## config.mk

```make
export PLATFORM = asap7
export DESIGN_NAME = motor_cmd_uart_tx_flat
export DESIGN_NICKNAME = d
export VERILOG_FILES = /design/src/rtl/motor_cmd_pkg.sv /design/src/rtl/motor_cmd_uart_tx_if.sv /design/src/rtl/uart_byte_tx.sv /design/src/rtl/motor_cmd_uart_tx.sv /design/src/flat_wrapper.sv
export SDC_FILE = /design/constraint.sdc
export NUM_CORES = 1
export LEC_CHECK = 0
export BUFFER_PORTS_ARGS = -buffer_cell BUFx2_ASAP7_75t_R
export CAP_MARGIN = 30
export CORE_MARGIN = 2.5
export CORE_UTILIZATION = 40
export CORNER = TC
export CTS_CLUSTER_DIAMETER = 20
export CTS_CLUSTER_SIZE = 30
export DETAILED_ROUTE_END_ITERATION = 8
export GPL_TIMING_DRIVEN = 1
export PLACE_DENSITY_LB_ADDON = 0.08
export REMOVE_ABC_BUFFERS = 1
export SLEW_MARGIN = 25
export SYNTH_ARGS = -nofsm -noshare
export SYNTH_HDL_FRONTEND = slang
export SYNTH_SLANG_ARGS = --single-unit
export TNS_END_PERCENT = 100
```

## constraint.sdc

```tcl
# times in ps, capacitances in fF
create_clock -name CLOCK_50 -period 420 [get_ports CLOCK_50]
set_input_delay 63 -clock CLOCK_50 [delete_from_list [all_inputs] [get_ports CLOCK_50]]
set_output_delay 63 -clock CLOCK_50 [all_outputs]
set_load 1 [all_outputs]
```

## src/rtl/motor_cmd_pkg.sv

```systemverilog
// motor_cmd_pkg: shared TX state type, framing constants and one-hot to command-code encoder
package motor_cmd_pkg;
  typedef enum logic [2:0] {IDLE, START, DATA, PARITY, STOP} tx_state_t;
  localparam int DATA_BITS = 8;
  localparam int PKT_BYTES = 2;
  function automatic logic [7:0] onehot_to_code(input logic [15:0] state, input logic [7:0] base, input logic [7:0] stop);
    logic [7:0] code;
    int n;
    code = stop;
    n = 0;
    for (int i = 0; i < 16; i++)
      if (state[i]) begin
        n++;
        code = base + 8'(i);
      end
    return n == 1 ? code : stop;
  endfunction
endpackage

```

## src/rtl/motor_cmd_uart_tx_if.sv

```systemverilog
// motor_cmd_uart_tx_if: motor command in; UART line, busy, fifo_count and overflow out
interface motor_cmd_uart_tx_if #(
  parameter int STATE_W = 5,
  parameter int FIFO_DEPTH = 4
);
  logic [STATE_W-1:0] motor_state;
  logic uart_out;
  logic busy;
  logic overflow;
  logic [$clog2(FIFO_DEPTH):0] fifo_count;
  modport master (output motor_state, input uart_out, busy, fifo_count, overflow);
  modport slave (input motor_state, output uart_out, busy, fifo_count, overflow);
endinterface

```

## src/rtl/uart_byte_tx.sv

```systemverilog
// uart_byte_tx: serialises one byte per valid/ready handshake as start, 8 data LSB first, [parity], stop bits
// Ports: clk, rst; data/valid in, ready out (high in IDLE and on the last stop cycle so bytes chain gap-free);
// tx line out (idles high); busy out (not IDLE). Optional even parity bit with MOTOR_CMD_PARITY_EN.
module uart_byte_tx import motor_cmd_pkg::*; #(
  parameter int CLKS_PER_BIT = 434,
  parameter int STOP_BITS = 1
) (
  input  logic       clk,
  input  logic       rst,
  input  logic [7:0] data,
  input  logic       valid,
  output logic       ready,
  output logic       tx,
  output logic       busy
);
  localparam int CW = $clog2(STOP_BITS * CLKS_PER_BIT);
  tx_state_t state, state_n;
  logic [CW-1:0] cnt;
  logic [2:0] idx;
  logic [7:0] sh;
  logic bit_end, stop_end;
  assign bit_end = cnt == CW'(CLKS_PER_BIT - 1);
  assign stop_end = cnt == CW'(STOP_BITS * CLKS_PER_BIT - 1);
  assign ready = state == IDLE || (state == STOP && stop_end);
  assign busy = state != IDLE;
`ifdef MOTOR_CMD_PARITY_EN
  logic par;
  assign tx = state == START ? 1'b0 : state == DATA ? sh[0] : state == PARITY ? par : 1'b1;
  always_ff @(posedge clk)
    if (rst) par <= 1'b0;
    else if (ready && valid) par <= ^data;
`else
  assign tx = state == START ? 1'b0 : state == DATA ? sh[0] : 1'b1;
`endif
  always_comb begin
    state_n = state;
    case (state)
      IDLE:    state_n = valid ? START : IDLE;
      START:   state_n = bit_end ? DATA : START;
`ifdef MOTOR_CMD_PARITY_EN
      DATA:    state_n = bit_end && idx == 3'(DATA_BITS - 1) ? PARITY : DATA;
      PARITY:  state_n = bit_end ? STOP : PARITY;
`else
      DATA:    state_n = bit_end && idx == 3'(DATA_BITS - 1) ? STOP : DATA;
`endif
      STOP:    state_n = stop_end ? (valid ? START : IDLE) : STOP;
      default: state_n = IDLE;
    endcase
  end
  always_ff @(posedge clk)
    if (rst) begin
      state <= IDLE;
      cnt <= '0;
      idx <= '0;
      sh <= '0;
    end else begin
      state <= state_n;
      cnt <= (state == IDLE || (state == STOP ? stop_end : bit_end)) ? '0 : cnt + 1'b1;
      idx <= ready ? '0 : (state == DATA && bit_end) ? idx + 1'b1 : idx;
      sh <= (ready && valid) ? data : (state == DATA && bit_end) ? sh >> 1 : sh;
    end
endmodule

```

## src/rtl/motor_cmd_uart_tx.sv

```systemverilog
// motor_cmd_uart_tx: encodes a one-hot motor command into header+code UART packets via a small FIFO
// Ports: CLOCK_50, reset (sync, active high); bus.motor_state in; bus.uart_out, bus.busy,
// bus.fifo_count, bus.overflow (sticky) out. Define MOTOR_CMD_PARITY_EN for an even parity bit per byte.
module motor_cmd_uart_tx import motor_cmd_pkg::*; #(
  parameter int         STATE_W      = 5,
  parameter int         CLKS_PER_BIT = 434,
  parameter int         STOP_BITS    = 1,
  parameter logic [7:0] HDR_BYTE     = 8'hA5,
  parameter logic [7:0] CMD_BASE     = 8'h30,
  parameter logic [7:0] STOP_CODE    = 8'h00,
  parameter int         FIFO_DEPTH   = 4,
  parameter int         REFRESH_CYC  = 0
) (
  input logic CLOCK_50,
  input logic reset,
  motor_cmd_uart_tx_if.slave bus
);
  localparam int AW = $clog2(FIFO_DEPTH);
  localparam int RW = REFRESH_CYC > 1 ? $clog2(REFRESH_CYC) : 1;
  localparam int BW = $clog2(PKT_BYTES);
  logic [STATE_W-1:0] s1;
  logic [7:0] code, last_code, push_data, code_q, tx_data;
  logic [7:0] mem [FIFO_DEPTH];
  logic [AW-1:0] wp, rp;
  logic [AW:0] count;
  logic [RW-1:0] rcnt;
  logic [BW-1:0] byte_idx;
  logic change, refresh, push, full, pop, wr, tx_valid, tx_ready, tx_busy, overflow;
  assign code = onehot_to_code(16'(s1), CMD_BASE, STOP_CODE);
  assign change = code != last_code;
  assign refresh = REFRESH_CYC > 0 && rcnt == RW'(REFRESH_CYC - 1);
  // a change wins over a coincident refresh, so only the new code is queued
  assign push = change || refresh;
  assign push_data = change ? code : last_code;
  assign full = count == (AW + 1)'(FIFO_DEPTH);
  assign tx_valid = byte_idx != '0 || count != '0;
  assign pop = tx_ready && tx_valid && byte_idx == '0;
  assign wr = push && (!full || pop);
  assign tx_data = byte_idx == '0 ? HDR_BYTE : code_q;
  assign bus.busy = tx_busy || count != '0;
  assign bus.fifo_count = count;
  assign bus.overflow = overflow;
  always_ff @(posedge CLOCK_50)
    if (reset) begin
      s1 <= '0;
      last_code <= STOP_CODE;
      code_q <= '0;
      wp <= '0;
      rp <= '0;
      count <= '0;
      rcnt <= '0;
      byte_idx <= '0;
      overflow <= 1'b0;
    end else begin
      s1 <= bus.motor_state;
      if (change) last_code <= code;
      rcnt <= push ? '0 : rcnt + 1'b1;
      if (wr) begin
        mem[wp] <= push_data;
        wp <= wp + 1'b1;
      end
      if (pop) begin
        code_q <= mem[rp];
        rp <= rp + 1'b1;
      end
      count <= count + (AW + 1)'(wr) - (AW + 1)'(pop);
      if (push && !wr) overflow <= 1'b1;
      if (tx_ready && tx_valid) byte_idx <= byte_idx == BW'(PKT_BYTES - 1) ? '0 : byte_idx + 1'b1;
    end
  uart_byte_tx #(.CLKS_PER_BIT(CLKS_PER_BIT), .STOP_BITS(STOP_BITS)) u_tx (
    .clk(CLOCK_50),
    .rst(reset),
    .data(tx_data),
    .valid(tx_valid),
    .ready(tx_ready),
    .tx(bus.uart_out),
    .busy(tx_busy)
  );
endmodule
```

## src/flat_wrapper.sv

```systemverilog
// flat-port wrapper written by rule: the top's interface ports become plain ports
module motor_cmd_uart_tx_flat import motor_cmd_pkg::*;
#(
  parameter int         STATE_W      = 5,
  parameter int         CLKS_PER_BIT = 434,
  parameter int         STOP_BITS    = 1,
  parameter logic [7:0] HDR_BYTE     = 8'hA5,
  parameter logic [7:0] CMD_BASE     = 8'h30,
  parameter logic [7:0] STOP_CODE    = 8'h00,
  parameter int         FIFO_DEPTH   = 4,
  parameter int         REFRESH_CYC  = 0
)
  (CLOCK_50, reset, bus_motor_state, bus_uart_out, bus_busy, bus_fifo_count, bus_overflow);
  motor_cmd_uart_tx_if #(.STATE_W(STATE_W), .FIFO_DEPTH(FIFO_DEPTH)) bus_i ();
  input logic CLOCK_50;
  input logic reset;
  input wire logic [$bits(bus_i.motor_state)-1:0] bus_motor_state;
  output wire logic [$bits(bus_i.uart_out)-1:0] bus_uart_out;
  output wire logic [$bits(bus_i.busy)-1:0] bus_busy;
  output wire logic [$bits(bus_i.fifo_count)-1:0] bus_fifo_count;
  output wire logic [$bits(bus_i.overflow)-1:0] bus_overflow;
  assign bus_i.motor_state = bus_motor_state;
  assign bus_uart_out = bus_i.uart_out;
  assign bus_busy = bus_i.busy;
  assign bus_fifo_count = bus_i.fifo_count;
  assign bus_overflow = bus_i.overflow;
  motor_cmd_uart_tx #(.STATE_W(STATE_W), .CLKS_PER_BIT(CLKS_PER_BIT), .STOP_BITS(STOP_BITS), .HDR_BYTE(HDR_BYTE), .CMD_BASE(CMD_BASE), .STOP_CODE(STOP_CODE), .FIFO_DEPTH(FIFO_DEPTH), .REFRESH_CYC(REFRESH_CYC)) u_core (.CLOCK_50(CLOCK_50), .reset(reset), .bus(bus_i));
endmodule
```

==> summary.md, run 1 <==
| Metric | Value |
|---|---|
| Vias in the first global route | 2625 |
| Post-Syn Area | 44.2 um2 |
| Initial core utilization | 41.3% |
| CTS Buffer Depth | 2 |
| Worst-margin pin slew | 128 ps |
| Critical Path RT | 474 ps |
| Peak VDD IR | 5.90 mV |
| Crit-path max cell delay | 77 ps |
| CP Max Fanout | 6 |
| I/O pin total | 13 |
| Pre-CTS setup slack | 29.1 ps |
| Sw Pwr | 0.000256 W |
| Clock skew after layout | 5.50 ps |
| Clock-pin slew on the worst setup and hold paths | 32 ps |
| DR vias | 2793 |
| CTS tree | done |
| Kind of critical path | reg -> reg |
| Largest net degree at the start of global routing | 19 |
| Routability Congestion | 0.528 |
| MaxCap Viol Count | 0 |
| Setup crit end kind | flip-flop |
| Fin. Hold Viols | 0 |
| Fmax | 2.54 GHz |
| Most frequent cells in the layout | DFFHQNx1, INVx1, AND3x1 |
| # DRC | 0 |
| H-tree lvl count | 3 |
| Placeable Area | 107 um2 |
| TritonCTS Sinks | 61 |
| Starting DRT DRC Count | 70 |
| Vias/cell | 6.48 |
| Crit path cell chain | XNOR2x2, OR3x1, XOR2x2, OR3x1, OR3x1, OAI21x1, FAx1, XNOR2x2, XNOR2x2, AND2x2 |
| Worst skew pair latency | 65 ps |
| Dpl cells | 415 |
| Internal power | 0.000456 W |
| IO Port Bufs | 12 |
| DP Wirelength | 552 um |
| Site Rows | 38 |
| First-pass GRT wire length | 1240 um |
| Cells after Synth | 332 |
| Tmin final | 393 ps |
| Slowest CP cell | DFFHQNx1 |
| Slew HR | 60.1% |
| # Post-CTS Setup Buffers | 0 |
| Placed Area | 46.8 um2 |
| Cell accounting for the most synthesized area | DFFHQNx1 |
| Area growth, synth to finish | 8.71% |
| Critical path startpoint category | flip-flop |
| CTS resizes | 0 |
| N_diodes | 0 |
| Post-synthesis sequential area ratio | 40.2% |
| Final Non-Filler Cells | 431 |
| Final ANT Viol Nets | 0 |
| DR WL/cell | 1.73 um |
| Nets@finish | 358 |
| Yosys warning count | 1 |
| Remaining global-route overflow | 0 |
| CTS root buf | BUFx2 |
| Initial DRT Pass Iterations | 2 |
| Setup ws final | 26.6 ps |
| Flop pwr share | 43.8% |
| Average footprint of a synthesized cell | 0.133 um2 |
| Hold buffer count at cts | 0 |
| Pleak | 38.8 nW |
| Routed WL | 747 um |
| Switching part of the total power | 35.9% |
| Design Area, Final | 48.1 um2 |
| Share of cells above drive strength 1 | 32.1% |
| Synth area leaders | DFFHQNx1, AND3x1, OR3x1, AND2x2, OA211x2 |
| Hold WC Path Type | in -> reg |
| CTS Buf Count | 9 |
| Die Wd | 15.5 um |
| Power per cell area | 14800 nW/um2 |
| Most common cell after layout, fill and taps aside | DFFHQNx1 |
| Die Y-Extent | 15.5 um |
| Synth top area share | 40.2% |
| Worst path arrival time | 447 ps |
| Final setup vio count | 0 |
| Outcome | finished clean |
| Clk pwr share | 14.7% |
| Yosys cell types | 29 |
| Final core utilization | 44.9% |
| RSZ-0062 raised after global routing | false |
| Total negative setup slack | 0 ps |
| Synth Register Bits | 61 |
| Comb pwr share | 41.5% |
| Period utilisation layout | 93.7% |
| Final Max Slew Viols | 0 |
| GRT Total Usage | 3.94% |
| Total Die Area | 241 um2 |
-- kinds of logic (layout without fill, tap and decap cells) --
logic type                 count (synthesis)  in the layout  share of synthesized area (%)
and+or+nand+nor                          139            139                           29.1
AOI/OAI and AO/OA                         74             74                           19.6
DFF                                       61             61                           40.2
buffers and inverters                     44             67                           5.87
xor gates and xnor gates                  13             13                           4.72
adders and majority gates                  1              1                          0.462
-- metrics by stage --
step | hold slack, ps | power (W)
5_1_grt | 3.63 | 0.000743
6_report | 12.4 | 0.000711
3_5_place_dp | 52.4 | 0.000618
3_3_place_gp | 52.1 | 0.000618
2_1_floorplan | 50.1 | 0.000571
4_1_cts | 8.45 | 0.000717
-- flip-flops by register name (all words and copies together) (netlist names) --
| name | count |
|---|---|
| u_core.code_q | 4 |
| u_core.bus.fifo_count | 3 |
| u_core.rp | 2 |
| u_core.mem | 16 |
| u_core.u_tx.sh | 8 |
| u_core.u_tx.state | 3 |
| u_core.bus.overflow | 1 |
| u_core.u_tx.cnt | 9 |
| u_core.u_tx.idx | 3 |
| u_core.byte_idx | 1 |
| u_core.wp | 2 |
| u_core.last_code | 4 |
| u_core.s1 | 5 |
-- power by group through the flow --
stage          clock network, W  registers [W]  logic [W]
2_1_floorplan                 0       0.000313   0.000258
3_3_place_gp                  0       0.000321   0.000297
3_5_place_dp                  0       0.000321   0.000297
4_1_cts                0.000107       0.000312   0.000298
5_1_grt                0.000113       0.000316   0.000313
6_report               0.000105       0.000311   0.000295
-- cell usage after synthesis --
| library cell | n |
|---|---|
| OR5x1 | 3 |
| AO21x1 | 16 |
| NOR3x1 | 2 |
| NAND2x2 | 3 |
| AO31x2 | 1 |
| OA31x2 | 1 |
| AND4x1 | 1 |
| OA211x2 | 16 |
| OR4x1 | 4 |
| OR3x1 | 28 |
| DFFHQNx1 | 61 |
| NOR2x1 | 13 |
| OAI21x1 | 11 |
| AND3x1 | 30 |
| AOI21x1 | 13 |
| XNOR2x2 | 4 |
| NAND2x1 | 18 |
| AND2x2 | 24 |
| AND5x1 | 2 |
| OA21x2 | 7 |
| AOI211x1 | 7 |
| INVx1 | 31 |
| OR2x2 | 8 |
| BUFx2 | 9 |
| BUFx6f | 4 |
| FAx1 | 1 |
| AO21x2 | 2 |
| XOR2x2 | 9 |
| NOR2x2 | 3 |
-- path summary, 6_finish.rpt --
check / end / startpoint / slack, ps / depth (start not counted)
max: u_core.bus.fifo_count[2] / u_core.s1[3] / 27 / 10
min: u_core.s1[1] / bus_motor_state[1] / 12 / 2
max reg2reg: u_core.bus.fifo_count[2] / u_core.s1[3] / 27 / 10
min reg2reg: u_core.mem[2][0] / u_core.mem[2][0] / 51 / 1
-- routing by layer --
metal	share of wire [%]	routed length (um)	global-route usage (%)
M2	42	311	8.58
M3	50	376	7.67
M4	5.1	38	1.39
M5	2.7	20	1.49
M6	0	0	0
M7	0	0	0
-- critical path, delay by kind of cell, from the launching register on --
family | cells | cell delay (ps)
compound gates | 1 | 16
xor+xnor | 4 | 158
fa+ha+maj | 1 | 25
flops | 1 | 77
simple gates | 4 | 106
-- area by class of cell --
class / instances / area [um2]
fillers: 540 / 58.9
multi-input cells: 227 / 23.8
flip-flops and latches: 61 / 17.8
well taps: 76 / 2.22
repair buffers: 20 / 1.57
inverters: 31 / 1.36
clock buffers: 10 / 0.860
clock inverters: 6 / 0.437
(Power assumes the default switching activity.)
==> run 2, diff against run 1 <==
--- a/config.mk
+++ b/config.mk
@@ -16,6 +16,7 @@
 export GPL_TIMING_DRIVEN = 1
 export PLACE_DENSITY_LB_ADDON = 0.08
 export REMOVE_ABC_BUFFERS = 1
+export SETUP_SLACK_MARGIN = 30.0
 export SLEW_MARGIN = 25
 export SYNTH_ARGS = -nofsm -noshare
 export SYNTH_HDL_FRONTEND = slang
==> run 2 against run 1 <==
  * Wire length increased by 1.2%
  * Clock skew increased by 0.21 ps
  * Critical endpoint unchanged
  * Worst setup slack improved by 16 ps
  * Non-clock buffer count increased by 5
==> summary.md, run 2 (same netlist as run 1, synthesis figures left out) <==
| Metric | Value |
|---|---|
| Kind of critical path | reg -> reg (unchanged) |
| Routability Congestion | 0.528 (unchanged) |
| Vias in the first global route | 2628 (was 2625) |
| Die Wd | 15.5 um (unchanged) |
| GRT Total Usage | 3.95% (was 3.94%) |
| Hold buffer count at cts | 0 (unchanged) |
| Outcome | finished clean (unchanged) |
| Routed WL | 756 um (was 747 um) |
| Nets@finish | 363 (was 358) |
| Starting DRT DRC Count | 66 (was 70) |
| Area of the multi-input gates | 23.8 um2 (about the same) |
| Crit-path max cell delay | 68 ps (was 77 ps) |
| Crit path max-delay family | XOR/XNOR gates (unchanged) |
| Worst skew pair latency | 65 ps (about the same) |
| Slew HR | 60.1% (about the same) |
| DR WL/cell | 1.73 um (about the same) |
| Site Rows | 38 (unchanged) |
| Dpl cells | 415 (unchanged) |
| Fmax | 2.65 GHz (was 2.54 GHz) |
| Most common cell after layout, fill and taps aside | DFFHQNx1 (unchanged) |
| Clock skew after layout | 5.70 ps (was 5.50 ps) |
| Critical path startpoint category | flip-flop (unchanged) |
| Crit-path most repeated cell | XNOR2x2 |
| Die Y-Extent | 15.5 um (unchanged) |
| Fill cells | 543 (was 540) |
| CTS Buf Count | 9 (unchanged) |
| Period utilisation layout | 89.8% (was 93.7%) |
| Total negative setup slack | 0 ps (unchanged) |
| Power per cell area | 14700 nW/um2 (was 14800 nW/um2) |
| Slowest CP cell | DFFHQNx1 (unchanged) |
| Remaining global-route overflow | 0 (unchanged) |
| Worst path arrival time | 431 ps (was 447 ps) |
| Most frequent cells in the layout | DFFHQNx1, INVx1, AND3x1 (unchanged) |
| Biggest regs | u_core.mem x16, u_core.u_tx.cnt x9, u_core.u_tx.sh x8 (unchanged) |
| Final ANT Viol Nets | 0 (unchanged) |
| Share of cells above drive strength 1 | 33.6% (was 32.1%) |
| Crit path cell chain | XNOR2x2, OR3x2, XOR2x2, OR3x1, OR3x1, OAI21x1, FAx1, XNOR2x2, XNOR2x2, AND2x2 (was XNOR2x2, OR3x1, XOR2x2, OR3x1, OR3x1, OAI21x1, FAx1, XNOR2x2, XNOR2x2, AND2x2) |
| Hold Slack | 11.4 ps (was 12.4 ps) |
| Tmin final | 377 ps (was 393 ps) |
| Fin. Hold Viols | 0 (unchanged) |
| Vias/cell | 6.43 (was 6.48) |
| Final Non-Filler Cells | 436 (was 431) |
| Hold WC Path Type | in -> reg (unchanged) |
| RSZ-0062 raised after global routing | false (unchanged) |
| Register area | 17.8 um2 (about the same) |
| H-tree lvl count | 3 (unchanged) |
| R2R depth | 10 (unchanged) |
| Final Max Slew Viols | 0 (unchanged) |
| First-pass GRT wire length | 1250 um (was 1240 um) |
| IO Port Bufs | 12 (unchanged) |
| Area growth, synth to finish | 9.76% (was 8.71%) |
| DP Wirelength | 552 um (unchanged) |
| Initial DRT Pass Iterations | 2 (unchanged) |
| Design Area, Final | 48.5 um2 (was 48.1 um2) |
| Setup crit end kind | flip-flop (unchanged) |
| DR vias | 2805 (was 2793) |
| Final setup vio count | 0 (unchanged) |
| Crit. path cell count | 10 (unchanged) |
| I/O pin total | 13 (unchanged) |
| MaxCap Viol Count | 0 (unchanged) |
| Largest net degree at the start of global routing | 19 (unchanged) |
| R2R Setup Slk | 43 ps (was 27 ps) |
| CTS root buf | BUFx2 (unchanged) |
| Initial core utilization | 41.3% (unchanged) |
| N_diodes | 0 (unchanged) |
| Clock-pin slew on the worst setup and hold paths | 32 ps (about the same) |
| Worst-margin pin slew | 128 ps (about the same) |
| CTS tree | done (unchanged) |
| TritonCTS Sinks | 61 (unchanged) |
| Max reg flops | 16 (unchanged) |
| Critical Path RT | 474 ps (about the same) |
| Placed Area | 46.8 um2 (unchanged) |
| Top reg by flops | u_core.mem (unchanged) |
| Final core utilization | 45.4% (was 44.9%) |
| Hold Crit Depth | 2 (unchanged) |
| CP Buf/Inv Count | 0 (unchanged) |
| Total Die Area | 241 um2 (unchanged) |
| CTS Buffer Depth | 2 (unchanged) |
| Pleak | 39.8 nW (was 38.8 nW) |
| # DRC | 0 (unchanged) |
| Placeable Area | 107 um2 (unchanged) |
| Peak VDD IR | 5.90 mV (about the same) |
| CP Max Fanout | 5 (was 6) |
run 2: cell count changes in the layout (fill, tap and decap cells not counted):
cell	delta
OR3x1	-1
OR3x2	+1
DFFHQNx1	-1
DFFHQNx2	+1
BUFx3	+5
run 2: per-stage QoR:
| stage | total power (W) | setup WS (ps) |
|---|---|---|
| 2_1_floorplan | 0.000571 | 21.6 |
| 3_3_place_gp | 0.000618 | 29.7 |
| 3_5_place_dp | 0.000618 | 29.1 |
| 4_1_cts | 0.000717 | 33.4 |
| 5_1_grt | 0.000743 | 30.8 |
| 6_report | 0.000712 | 42.9 |
run 2: metal layers:
layer  vias up  GRT usage [%]  wire length, um  share of wire, %
M7           -              0                0                 0
M6           0              0                0                 0
M5           0           1.49               20               2.6
M4          19           1.39               37               4.9
M3          79           7.72              383                51
M2        1524           8.58              314                42
M1        1183              -                -                 -
run 2: worst paths after layout:
check | start | endpoint
max reg2reg | u_core.s1[3] | u_core.bus.fifo_count[2]
min | bus_motor_state[2] | u_core.s1[2]
max | u_core.s1[3] | u_core.bus.fifo_count[2]
min reg2reg | u_core.mem[2][0] | u_core.mem[2][0]
run 2: final cells by class:
| cell class | count | share of cell area [%] |
|---|---|---|
| clock buffers | 10 | 1.77 |
| well taps | 76 | 4.57 |
| flip-flops and latches | 61 | 36.7 |
| clock inverters | 6 | 0.901 |
| multi-input cells | 227 | 49.1 |
| inverters | 31 | 2.79 |
| repair buffers | 25 | 4.15 |
run 2: where the power goes:
part / internal [W] / leakage, nW / switching [W]
Sequential: 0.000263 / 13.8 / 0.0000479
Combinational: 0.000156 / 24.6 / 0.000141
Clock: 0.0000371 / 1.38 / 0.0000676
Total: 0.000456 / 39.8 / 0.000256
run 2: timing repair:
item / CTS / global route
setup buffers: 1 / 4
pin swaps: 0 / 0
endpoints found under the setup margin: 1 / 18
gates resized for setup: 0 / 2
==> run 3, diff against run 2 <==
--- a/config.mk
+++ b/config.mk
@@ -13,8 +13,10 @@
 export CTS_CLUSTER_DIAMETER = 20
 export CTS_CLUSTER_SIZE = 30
 export DETAILED_ROUTE_END_ITERATION = 8
+export GPL_ROUTABILITY_DRIVEN = 0
 export GPL_TIMING_DRIVEN = 1
 export PLACE_DENSITY_LB_ADDON = 0.08
+export RECOVER_POWER = 100
 export REMOVE_ABC_BUFFERS = 1
 export SETUP_SLACK_MARGIN = 30.0
 export SLEW_MARGIN = 25
==> run 3 against run 2 <==
  * Total power is 0.72% lower
  * Sequential power hardly changed
  * Clock skew is 0.082 ps lower
  * Clock-buffer cell count stayed put
  * Combinational power is 2% lower
  * Final area is 0.54% lower
  * Critical endpoint unchanged
  * Largest power group unchanged
  * Sequential share of layout area is 0.17 points higher
==> summary.md, run 3 (same netlist as run 1, synthesis figures left out) <==
| Metric | Value |
|---|---|
| GRT Total Usage | 3.95% (unchanged) |
| RSZ-0062 raised after global routing | false (unchanged) |
| Worst hold path endpoint | u_core.s1[1] (was u_core.s1[2]) |
| Hold WC Path Type | in -> reg (unchanged) |
| Peak VDD IR | 5.76 mV (was 5.90 mV) |
| DR vias | 2803 (was 2805) |
| Share of cells above drive strength 1 | 31.9% (was 33.6%) |
| DR WL/cell | 1.73 um (about the same) |
| Final Max Slew Viols | 0 (unchanged) |
| Final ANT Viol Nets | 0 (unchanged) |
| # DRC | 0 (unchanged) |
| Area growth, synth to finish | 9.17% (was 9.76%) |
| Vias in the first global route | 2628 (unchanged) |
| Period utilisation layout | 91.3% (was 89.8%) |
| Placeable Area | 107 um2 (unchanged) |
| Vias/cell | 6.43 (about the same) |
| Critical path startpoint category | flip-flop (unchanged) |
| Initial core utilization | 41.3% (unchanged) |
| Most frequent cells in the layout | DFFHQNx1, INVx1, AND3x1 (unchanged) |
| N_diodes | 0 (unchanged) |
| Pleak | 39.3 nW (was 39.8 nW) |
| MaxCap Viol Count | 0 (unchanged) |
| Outcome | finished clean (unchanged) |
| Site Rows | 38 (unchanged) |
| Clock skew after layout | 5.62 ps (was 5.70 ps) |
| IO Port Bufs | 12 (unchanged) |
| Routed WL | 754 um (was 756 um) |
| Biggest regs | u_core.mem x16, u_core.u_tx.cnt x9, u_core.u_tx.sh x8 (unchanged) |
| Worst hold start | bus_motor_state[1] (was bus_motor_state[2]) |
| DP Wirelength | 552 um (unchanged) |
| R2R Setup Slk | 37 ps (was 43 ps) |
| Power per cell area | 14700 nW/um2 (about the same) |
| Largest net degree at the start of global routing | 19 (unchanged) |
| CTS Buffer Depth | 2 (unchanged) |
| Worst path arrival time | 437 ps (was 431 ps) |
| H-tree lvl count | 3 (unchanged) |
| CP Max Fanout | 7 (was 5) |
| CTS Buf Count | 9 (unchanged) |
| Worst r2r src | u_core.s1[2] (was u_core.s1[3]) |
| Hold Crit Depth | 2 (unchanged) |
| Most common cell after layout, fill and taps aside | DFFHQNx1 (unchanged) |
| Total negative setup slack | 0 ps (unchanged) |
| Top reg by flops | u_core.mem (unchanged) |
| Slew HR | 60.0% (was 60.1%) |
| Remaining global-route overflow | 0 (unchanged) |
| CTS root buf | BUFx2 (unchanged) |
| CTS tree | done (unchanged) |
| First-pass GRT wire length | 1250 um (unchanged) |
| Clock-pin slew on the worst setup and hold paths | 32 ps (about the same) |
| Die Wd | 15.5 um (unchanged) |
| Final setup vio count | 0 (unchanged) |
| Kind of critical path | reg -> reg (unchanged) |
| Worst skew pair latency | 65 ps (about the same) |
| Total Die Area | 241 um2 (unchanged) |
| Nets@finish | 363 (unchanged) |
| Dpl cells | 415 (unchanged) |
| R2R depth | 10 (unchanged) |
| TritonCTS Sinks | 61 (unchanged) |
| Critical Path RT | 474 ps (about the same) |
| Fmax | 2.61 GHz (was 2.65 GHz) |
| Initial DRT Pass Iterations | 2 (unchanged) |
| Final Non-Filler Cells | 436 (unchanged) |
| Worst-margin pin slew | 128 ps (about the same) |
| Starting DRT DRC Count | 75 (was 66) |
| Tmin final | 383 ps (was 377 ps) |
| Setup crit end kind | flip-flop (unchanged) |
| Die Y-Extent | 15.5 um (unchanged) |
| Worst reg2reg endpoint | u_core.bus.fifo_count[2] (unchanged) |
| I/O pin total | 13 (unchanged) |
| Max reg flops | 16 (unchanged) |
| Fin. Hold Viols | 0 (unchanged) |
-- run 3: critical path, stage by stage (launching register included) --
cell      delay [ps]
DFFHQNx1          79
XNOR2x2           44
OR3x1             35
XOR2x2            33
OR3x1             34
OR3x1             35
OAI21x1           13
FAx1              22
XNOR2x2           31
XNOR2x2           28
AND2x2            19
-- run 3: timing repair --
action,CTS,global route
gates resized for setup,0,2
pin swaps,0,0
setup buffers,1,4
endpoints found under the setup margin,1,18
hold buffers,0,0
-- run 3: area by class of cell --
| class | count | area, um2 |
|---|---|---|
| clock buffer | 10 | 0.860 |
| clock inverter | 6 | 0.437 |
| fill | 548 | 58.7 |
| inverter | 31 | 1.36 |
| multi-input combinational | 227 | 23.6 |
| sequential | 61 | 17.8 |
| tap | 76 | 2.22 |
| timing repair buffer | 25 | 1.97 |
-- run 3: metal layers --
layer / up-vias / global-route usage [%] / routed length (um)
M1: 1183 / - / -
M2: 1520 / 8.58 / 314
M3: 81 / 7.72 / 382
M4: 19 / 1.39 / 37
M5: 0 / 1.49 / 20
M6: 0 / 0 / 0
M7: - / 0 / 0
-- run 3: worst max path at each step --
| stage | from | to |
|---|---|---|
| final | u_core.s1[2] | u_core.bus.fifo_count[2] |
| after detailed placement | u_core.s1[3] | u_core.bus.fifo_count[2] |
| after floorplan | u_core.s1[2] | u_core.bus.fifo_count[2] |
| after global routing | u_core.u_tx.cnt[5] | u_core.mem[1][0] |
| after CTS | u_core.s1[1] | u_core.bus.fifo_count[2] |
| after global placement | u_core.s1[3] | u_core.bus.fifo_count[2] |
-- run 3: power by group --
group | internal, W | switching, W | leakage [nW]
Combinational | 0.000153 | 0.000138 | 24.2
Sequential | 0.000263 | 0.0000478 | 13.7
Clock | 0.0000371 | 0.0000677 | 1.38
-- run 3: metrics by stage --
stage	total power [W]	utilization, %	hold slack (ps)	instance area, um2	setup slack (ps)
final	0.000707	45.1	12.3	48.3	36.6
after global routing	0.000738	45.1	3.63	48.3	24.2
after CTS	0.000717	45.0	8.45	48.1	33.4
after detailed placement	0.000618	43.7	52.4	46.8	29.1
after global placement	0.000618	43.7	52.1	46.8	29.7
after floorplan	0.000571	-	50.1	43.0	21.6
